**config.mk**
```make
export PLATFORM = ihp-sg13g2
export DESIGN_NAME = instruction_line_responder
export DESIGN_NICKNAME = d
export VERILOG_FILES = /design/src/rtl/instruction_line_responder.sv
export SDC_FILE = /design/constraint.sdc
export NUM_CORES = 2
export LEC_CHECK = 0
export ABC_AREA = 1
export BUFFER_PORTS_ARGS = -buffer_cell sg13g2_buf_1
export CORE_ASPECT_RATIO = 1.5
export CORE_MARGIN = 20
export CORE_UTILIZATION = 55
export CTS_CLUSTER_SIZE = 4
export DETAILED_ROUTE_END_ITERATION = 12
export PLACE_DENSITY = 0.81
export SKIP_LAST_GASP = 1
export SLEW_MARGIN = 30
export SYNTH_ARGS = -nofsm -noshare
export SYNTH_HDL_FRONTEND = slang
export SYNTH_SLANG_ARGS = --single-unit
```
**constraint.sdc**
```tcl
create_clock -name clock -period 3.1 [get_ports clock]
set_input_delay 0 -clock clock [delete_from_list [all_inputs] [get_ports clock]]
set_output_delay 0 -clock clock [all_outputs]
set_load 0.03 [all_outputs]
```
**src/rtl/instruction_line_responder.sv**
```systemverilog
// Direct-mapped instruction line cache that answers prefetch line requests,
// serving hits in one cycle and filling misses word-by-word from a 32-bit memory port.
module instruction_line_responder #(
    parameter int AddressBusWidth  = 32,
    parameter int InstructionWidth = 32,
    parameter int IndexBits        = 3
) (
    input  logic                          clock,
    input  logic                          reset,
    input  logic [AddressBusWidth-1:0]    PreFetchedAddress,
    input  logic                          PreFetchedRequest,
    output logic [4*InstructionWidth-1:0] PreFetchedInstructions,
    output logic                          PreFetchedWait,
    output logic [AddressBusWidth-1:0]    MemAddress,
    output logic                          MemRequest,
    input  logic [InstructionWidth-1:0]   MemData,
    input  logic                          MemWait,
    input  logic                          CacheFlush
);

    localparam int LineWidth = 4 * InstructionWidth;
    localparam int Lines     = 1 << IndexBits;
    localparam int TagBits   = AddressBusWidth - 4 - IndexBits;

    typedef enum logic [1:0] {
        Idle    = 2'd0,
        Fill    = 2'd1,
        Respond = 2'd2
    } state_t;

    state_t state;
    state_t nextState;

    logic [LineWidth-1:0] lineStore [Lines];
    logic [TagBits-1:0]   tagStore  [Lines];
    logic [Lines-1:0]     validBits;

    logic [3:0][InstructionWidth-1:0] fillWords;
    logic [1:0]                       wordCount;
    logic [TagBits-1:0]               fillTag;
    logic [IndexBits-1:0]             fillIdx;
    logic [AddressBusWidth-1:0]       memAddressReg;
    logic                             memRequestReg;

    logic [IndexBits-1:0] reqIdx;
    logic [TagBits-1:0]   reqTag;
    logic                 hit;
    logic                 unusedOffsetBits;

    assign reqIdx           = PreFetchedAddress[4+IndexBits-1:4];
    assign reqTag           = PreFetchedAddress[AddressBusWidth-1:4+IndexBits];
    assign hit              = validBits[reqIdx] && (tagStore[reqIdx] == reqTag);
    assign unusedOffsetBits = ^PreFetchedAddress[3:0];

    assign MemAddress = memAddressReg;
    assign MemRequest = memRequestReg;

    always_ff @(posedge clock or negedge reset) begin
        if (!reset) begin
            state <= Idle;
        end else begin
            state <= nextState;
        end
    end

    always_comb begin
        nextState              = state;
        PreFetchedWait         = 1'b0;
        PreFetchedInstructions = lineStore[reqIdx];
        case (state)
            Idle: begin
                PreFetchedWait = PreFetchedRequest && !hit;
                if (PreFetchedRequest && !hit) begin
                    nextState = Fill;
                end
            end
            Fill: begin
                PreFetchedWait         = 1'b1;
                PreFetchedInstructions = fillWords;
                if (!MemWait && wordCount == 2'd3) begin
                    nextState = Respond;
                end
            end
            Respond: begin
                PreFetchedInstructions = fillWords;
                nextState              = Idle;
            end
            default: begin
                nextState = Idle;
            end
        endcase
    end

    // Flush is applied before the Respond write so the freshly filled line survives a coinciding flush.
    always_ff @(posedge clock or negedge reset) begin
        if (!reset) begin
            for (int i = 0; i < Lines; i++) begin
                lineStore[i] <= '0;
                tagStore[i]  <= '0;
            end
            validBits     <= '0;
            fillWords     <= '0;
            wordCount     <= 2'd0;
            fillTag       <= '0;
            fillIdx       <= '0;
            memAddressReg <= '0;
            memRequestReg <= 1'b0;
        end else begin
            if (CacheFlush) begin
                validBits <= '0;
            end
            case (state)
                Idle: begin
                    if (PreFetchedRequest && !hit) begin
                        fillTag       <= reqTag;
                        fillIdx       <= reqIdx;
                        memAddressReg <= {PreFetchedAddress[AddressBusWidth-1:4], 4'b0000};
                        memRequestReg <= 1'b1;
                        wordCount     <= 2'd0;
                    end
                end
                Fill: begin
                    // Only the word-offset bits advance, keeping the burst inside one aligned line.
                    if (!MemWait) begin
                        fillWords[wordCount] <= MemData;
                        memAddressReg[3:2]   <= memAddressReg[3:2] + 2'd1;
                        wordCount            <= wordCount + 2'd1;
                        if (wordCount == 2'd3) begin
                            memRequestReg <= 1'b0;
                        end
                    end
                end
                Respond: begin
                    lineStore[fillIdx] <= fillWords;
                    tagStore[fillIdx]  <= fillTag;
                    validBits[fillIdx] <= 1'b1;
                end
                default: begin
                end
            endcase
        end
    end

endmodule

```
-- After elaboration in Yosys (flattened, before gate mapping)
Cells that the tools add are included.
- bitwise logic cells: 4
- eq/ne operators: 8
- reductions and logical operators: 16
- order comparisons: 8
- $add $sub $neg: 2
- muxes and demuxes: 36
- operators with widths (operator ; count):
    bitwise mux 1024 bit ; 1
    2-to-1 mux 128 bit ; 4
    binary-select mux 128 bit (select 3 bit) ; 1
    demux 128 bit (select 3 bit) ; 1
    bitwise mux 200 bit ; 1
    bitwise mux 128 bit ; 1
    binary-select mux 25 bit (select 3 bit) ; 1
    demux 25 bit (select 3 bit) ; 1
    2-to-1 mux 25 bit ; 3
    demux 32 bit (select 2 bit) ; 1
    2-to-1 mux 32 bit ; 1
    equality test 25 bit ; 1
    2-to-1 mux 8 bit ; 2
    case mux 2 bit (2 select lines) ; 3
    2-to-1 mux 2 bit ; 5
    >= comparator 4 bit, second input constant ; 2
    less-than comparator 3 x 4 -> 1 bit, second input constant ; 2
    inequality test 2 bit, second input constant ; 4
    inverter 3 -> 4 bit ; 2
    bitwise OR 8 bit ; 1
    logical AND 1 bit ; 6
    AND reduction 2 bit ; 3
    2-to-1 mux 1 bit ; 5
    adder 2 x 1 -> 2 bit, second input constant ; 2
    17 further kinds ; 20
- logic and storage cells: 102
- bits in registers: 1423
- bits of input ports: 69
- output and inout port bits: 162

-- Longest topological paths before layout
- depth in word-level cells: 10
- gate-level depth with buffers: 20
- mapped depth without buffers: 16

-- Worst setup path before layout
No wires, ideal clock.
- path kind: input to register
- start: input PreFetchedAddress[6]
- end: register wordCount[1]
- data arrival time: 1.165 ns
- slack: 1.817 ns
- library setup time: 0.118 ns
- required time: 2.982 ns
- stages: 19
- path buffers: 6
- cell sequence: buf_16 inv_8 buf_16 buf_16 buf_16 nand2b_1 nand2_1 nand3_1 nand2_1 xnor2_1 nand2_1 nor2_2 nor2b_2 nand2_2 nand2_2 buf_16 buf_16 nand3_1 nand2_1
- cells in the longest elaborated chain, start to end: 10
- elaborated cells on any way between the ends: 12
- classes of those cells: 2 x eq/ne; 5 x mux; 1 x bitwise; 4 x reduce/logical
- ends and longest elaborated chain (what ; RTL line ; text):
    start, declared ; 10 ; input logic [AddressBusWidth-1:0] PreFetchedAddress,
    inverter 3 -> 4 bit (implied by the code) ; 52 ; assign hit = validBits[reqIdx] && (tagStore[reqIdx] == reqTag);
    binary-select mux 25 bit (select 3 bit) ; 52 ;
    2-to-1 mux 25 bit (implied by the code) (2 in a row) ; 52 ;
    equality test 25 bit ; 52 ;
    logical AND 1 bit * ; 52 ;
    zero test 1 bit * ; 114 ; if (PreFetchedRequest && !hit) begin
    logical AND 1 bit * ; 114 ;
    inequality test 2 bit (no line) * ; - ;
    AND reduction 3 bit (no line) * ; - ;
    end signal, assigned ; 127 ; wordCount <= wordCount + 2'd1;
    end, declared ; 39 ; logic [1:0] wordCount;
Mark *: on every way between the ends. The rest lies on a longest branch, timed or not. The select of a mux whose other input is x is not followed.
A chain may end at the register's enable or synchronous reset.

-- Worst setup path in the final report
- start: input PreFetchedAddress[4]
- end: register fillTag[7]
- cells in the longest elaborated chain, start to end: 9
- elaborated cells on any way between the ends: 11
- classes of those cells: 1 x eq/ne; 5 x mux; 1 x bitwise; 4 x reduce/logical
- ends and longest elaborated chain (what ; RTL line ; text):
    inverter 3 -> 4 bit (implied by the code) ; 52 ;
    binary-select mux 25 bit (select 3 bit) ; 52 ;
    2-to-1 mux 25 bit (implied by the code) (2 in a row) ; 52 ;
    equality test 25 bit ; 52 ;
    logical AND 1 bit * ; 52 ;
    zero test 1 bit * ; 114 ;
    logical AND 1 bit * ; 114 ;
    AND reduction 2 bit (no line) * ; - ;
    end signal, assigned ; 115 ; fillTag <= reqTag;
    end, declared ; 40 ; logic [TagBits-1:0] fillTag;
Marked as above.

==> flow_metrics.py <==
metrics = {
    "detailed_routing": {
        "postRouteAntennaNets": 0,
        "first_pass_iters": 5,
        "drcViolationCount": 0,
        "drt-wirelength-per-cell_um": 32.1,
        "drtIter0Drc": 5455,
        "vias": 62900,
        "drt-vias-per-instance": 7.01,
        "drt_wl_total_mm": 288,
    },
    "sta": {
        "finalSetupViolCount": 0,
        "fmax_mhz": 340,
        "drv_fanout": 1,
        "layout_setup_ws_ns": 0.160,
        "fin_tns_setup_ns": 0,
        "clock_skew_ns": 0.0219,
        "grt_setup_unrepaired": "no",
        "timing.final.crit_period_ns": 2.94,
        "hold_viol": 0,
        "final_max_slew_viol_count": 0,
        "slew_headroom_pct": 61.3,
        "worstMarginPinSlew_ns": 0.971,
        "fin_crit_sh_pct": 94.9,
    },
    "run": {
        "max_cap_violations": 0,
    },
    "logic_synthesis": {
        "synth_comb_area_leader": "compound AO/OA/AOI/OAI gates",
        "synth_seq_cells": 1395,
        "synth_area_sq_mm": 0.120,
        "synth.area.top_cells": "dfrbpq_1 57%, o21ai_1 13%, nand2_1 7.7%",
        "synth_compound_area_share_pct": 19.6,
        "muxShareOfSynthArea_pct": 0,
        "synth-xor-area-share_pct": 0.0606,
        "seq_area_frac_synth_pct": 57.0,
        "synth_area_per_cell_sq_um": 15.6,
        "yosys.area_share.simple_pct": 14.6,
        "yosysTopAreaCell": "dfrbpq_1",
        "yosysWarningCount": 1,
        "synth_top_area_share_pct": 57.0,
        "syn_inst": 7667,
        "synth_cell_types": 27,
    },
    "critical_path": {
        "crit_path_cell_trace": "dlygate4sd3_1 -> buf_1 -> buf_1 -> buf_1 -> buf_1 -> a21oi_1 -> nand2_1 -> nand3_1 -> nand2_1 -> nand2_1 -> nand2_1 -> nand2_1 -> nor2_2 -> nand2_1 -> nor2b_2 -> nand2_2 -> nand2_2 -> buf_1 -> nor2_1 -> dlygate4sd3_1 -> a21oi_1 -> dlygate4sd3_1",
        "crit_family": "buffers and inverters",
        "critPathLaunchType": "input port",
        "crit_type": "in2reg",
        "crit_top_cell": "nand2_1",
        "crit_slowest_cell": "dlygate4sd3_1",
        "crit_path_max_incr_delay_ns": 0.38,
        "crit_required_ns": 3.42,
        "worstPathArrival_ns": 3.26,
        "critPathMaxFanout": 8,
        "path_buf_inv": 8,
        "worstSetupEndpointType": "flip-flop",
    },
    "grt": {
        "grt_pass1_wl_mm": 438,
        "first_global_vias": 59600,
        "grt-busiest-layer": "Metal2",
        "gr-total-overflow": 0,
        "grt_util_metal2_pct": 36.9,
        "antenna_found_initial": 0,
        "grtUsageTotal_pct": 14.1,
        "grtUsagemetal3_pct": 19.8,
        "use_metal4_pct": 1.64,
        "grt_start_max_net_pins": 17,
    },
    "layout": {
        "drive_gt1_share_pct": 6.34,
        "final_common_cell": "o21ai_1",
        "num_antenna_cells": 0,
        "syn_to_final_growth_pct": 22.4,
        "final_cell_mix": "1748 x o21ai_1, 1395 x dfrbpq_1, 1312 x buf_1",
        "fin_nets": 9008,
    },
    "placed_design": {
        "placement.io_buffers": 224,
        "post-dp-hpwl_mm": 199,
        "routabilityCongestion": 0.528,
        "pre_cts_ws_ns": 0.558,
    },
    "cts": {
        "clkTransAtPathRegs_ns": 0.02,
        "cts_made_buffers": 430,
        "cts-root-buf": "buf_16",
        "cts_tree": "built",
        "htree_levels": 6,
        "cts_buffer_depth": 4,
        "clk_latency_ns": 0.45,
        "postCtsSetupRepairBufs": 0,
        "clock_sinks": 1395,
    },
    "floorplan": {
        "tap-cell-count": 0,
        "row_count": 150,
        "fp.dieArea_sq_mm": 0.258,
        "fp.coreArea_sq_mm": 0.216,
        "die_x_um": 421,
        "die-height_um": 612,
        "initial_core_util_pct": 55.5,
        "io_pins": 231,
    },
    "outcome": {
        "violations": "fanout limit",
        "status": "complete, but fails checks",
    },
    "pwr": {
        "p_leak_nw": 5670,
        "p_per_area_mw_per_mm2": 487,
        "ir_drop_mv": 8.46,
    },
    "worst_hold_path": {
        "holdCritPathClass": "in2reg",
    },
}
Yosys cell counts, drive strengths merged:
cell / n
o21ai: 1748
dfrbpq: 1395
nand2: 1286
a21oi: 841
inv: 813
buf: 627
nand3: 514
nor2: 337
nand2b: 85
xnor2: 5
nor2b: 4
nor3: 4
a21o: 3
nand3b: 3
and3: 1
tielo: 1
path summary, 6_finish.rpt:
check                                          start              to  slack, ns  depth (start not counted)
worst max-delay path            PreFetchedAddress[4]      fillTag[7]       0.16                         22
worst min-delay path                      MemData[7]  fillWords[103]       0.14                          4
worst max register to register              state[0]  fillWords[107]       0.63                         10
worst min register to register         fillWords[98]  lineStore[610]       0.28                          2
max in group asynchronous                      reset    validBits[5]       1.92                          6
min in group asynchronous                      reset  lineStore[581]       0.17                          2
cells by family after synthesis:
| group | count (synthesis) |
|---|---|
| AO/OA/AOI/OAI | 2592 |
| XOR/XNOR | 5 |
| buffers and inverters | 1440 |
| flip-flops | 1395 |
| other | 1 |
| AND/OR/NAND/NOR | 2234 |
state kept, by name (all words and copies together), names as in the netlist:
name and flops:
validBits 8, fillWords 128, wordCount 2, state 2, fillIdx 2, fillTag 25
lineStore 1024, tagStore 200, MemAddress 3, MemRequest 1
final cells by class:
type / instances / area, sq um
Clock inverter: 1 / 5.44
Sequential cell: 1395 / 68300
Clock buffer: 465 / 21100
Inverter: 813 / 4450
Multi-Input combinational cell: 4831 / 41000
Timing Repair Buffer: 1466 / 11700
Fill cell: 8985 / 69200
Tie cell: 2 / 14.5
tightest hold or removal path: stages:
cell	delay, ns
dlygate4sd3_1	0.36
buf_1	0.09
nand2_1	0.05
o21ai_1	0.04
what timing repair did:
| action | 4_1_cts | 5_1_grt |
|---|---|---|
| gates resized for setup | 0 | 1 |
| hold endpoints to repair | 150 | 0 |
| setup endpoints to repair | 0 | 2 |
| hold buffers | 80 | 0 |
metrics by stage:
stage / util (%) / hold slack, ns / power (mW) / instances / instance area, sq um
global placement: 57.6 / 0.174 / 41.1 / 8427 / 124000
detailed placement: 57.6 / 0.184 / 41.5 / 8427 / 124000
global route: 67.9 / 0.0417 / 73.4 / 8973 / 147000
CTS: 67.9 / 0.00523 / 71.2 / 8973 / 147000
floorplan: - / 0.0970 / 37.7 / 7668 / 120000
finish: 67.9 / 0.144 / 71.5 / 8973 / 147000
layer usage:
layer	part of all wire [%]	wire, um
Metal5	0.19	540
Metal4	9.4	27200
Metal3	40	114000
Metal2	51	146000
power breakdown:
part | switching [mW] | internal [mW]
combinational | 7.01 | 2.83
sequential | 1.81 | 30.4
clock | 7.72 | 21.7
(Power assumes the default switching activity.)
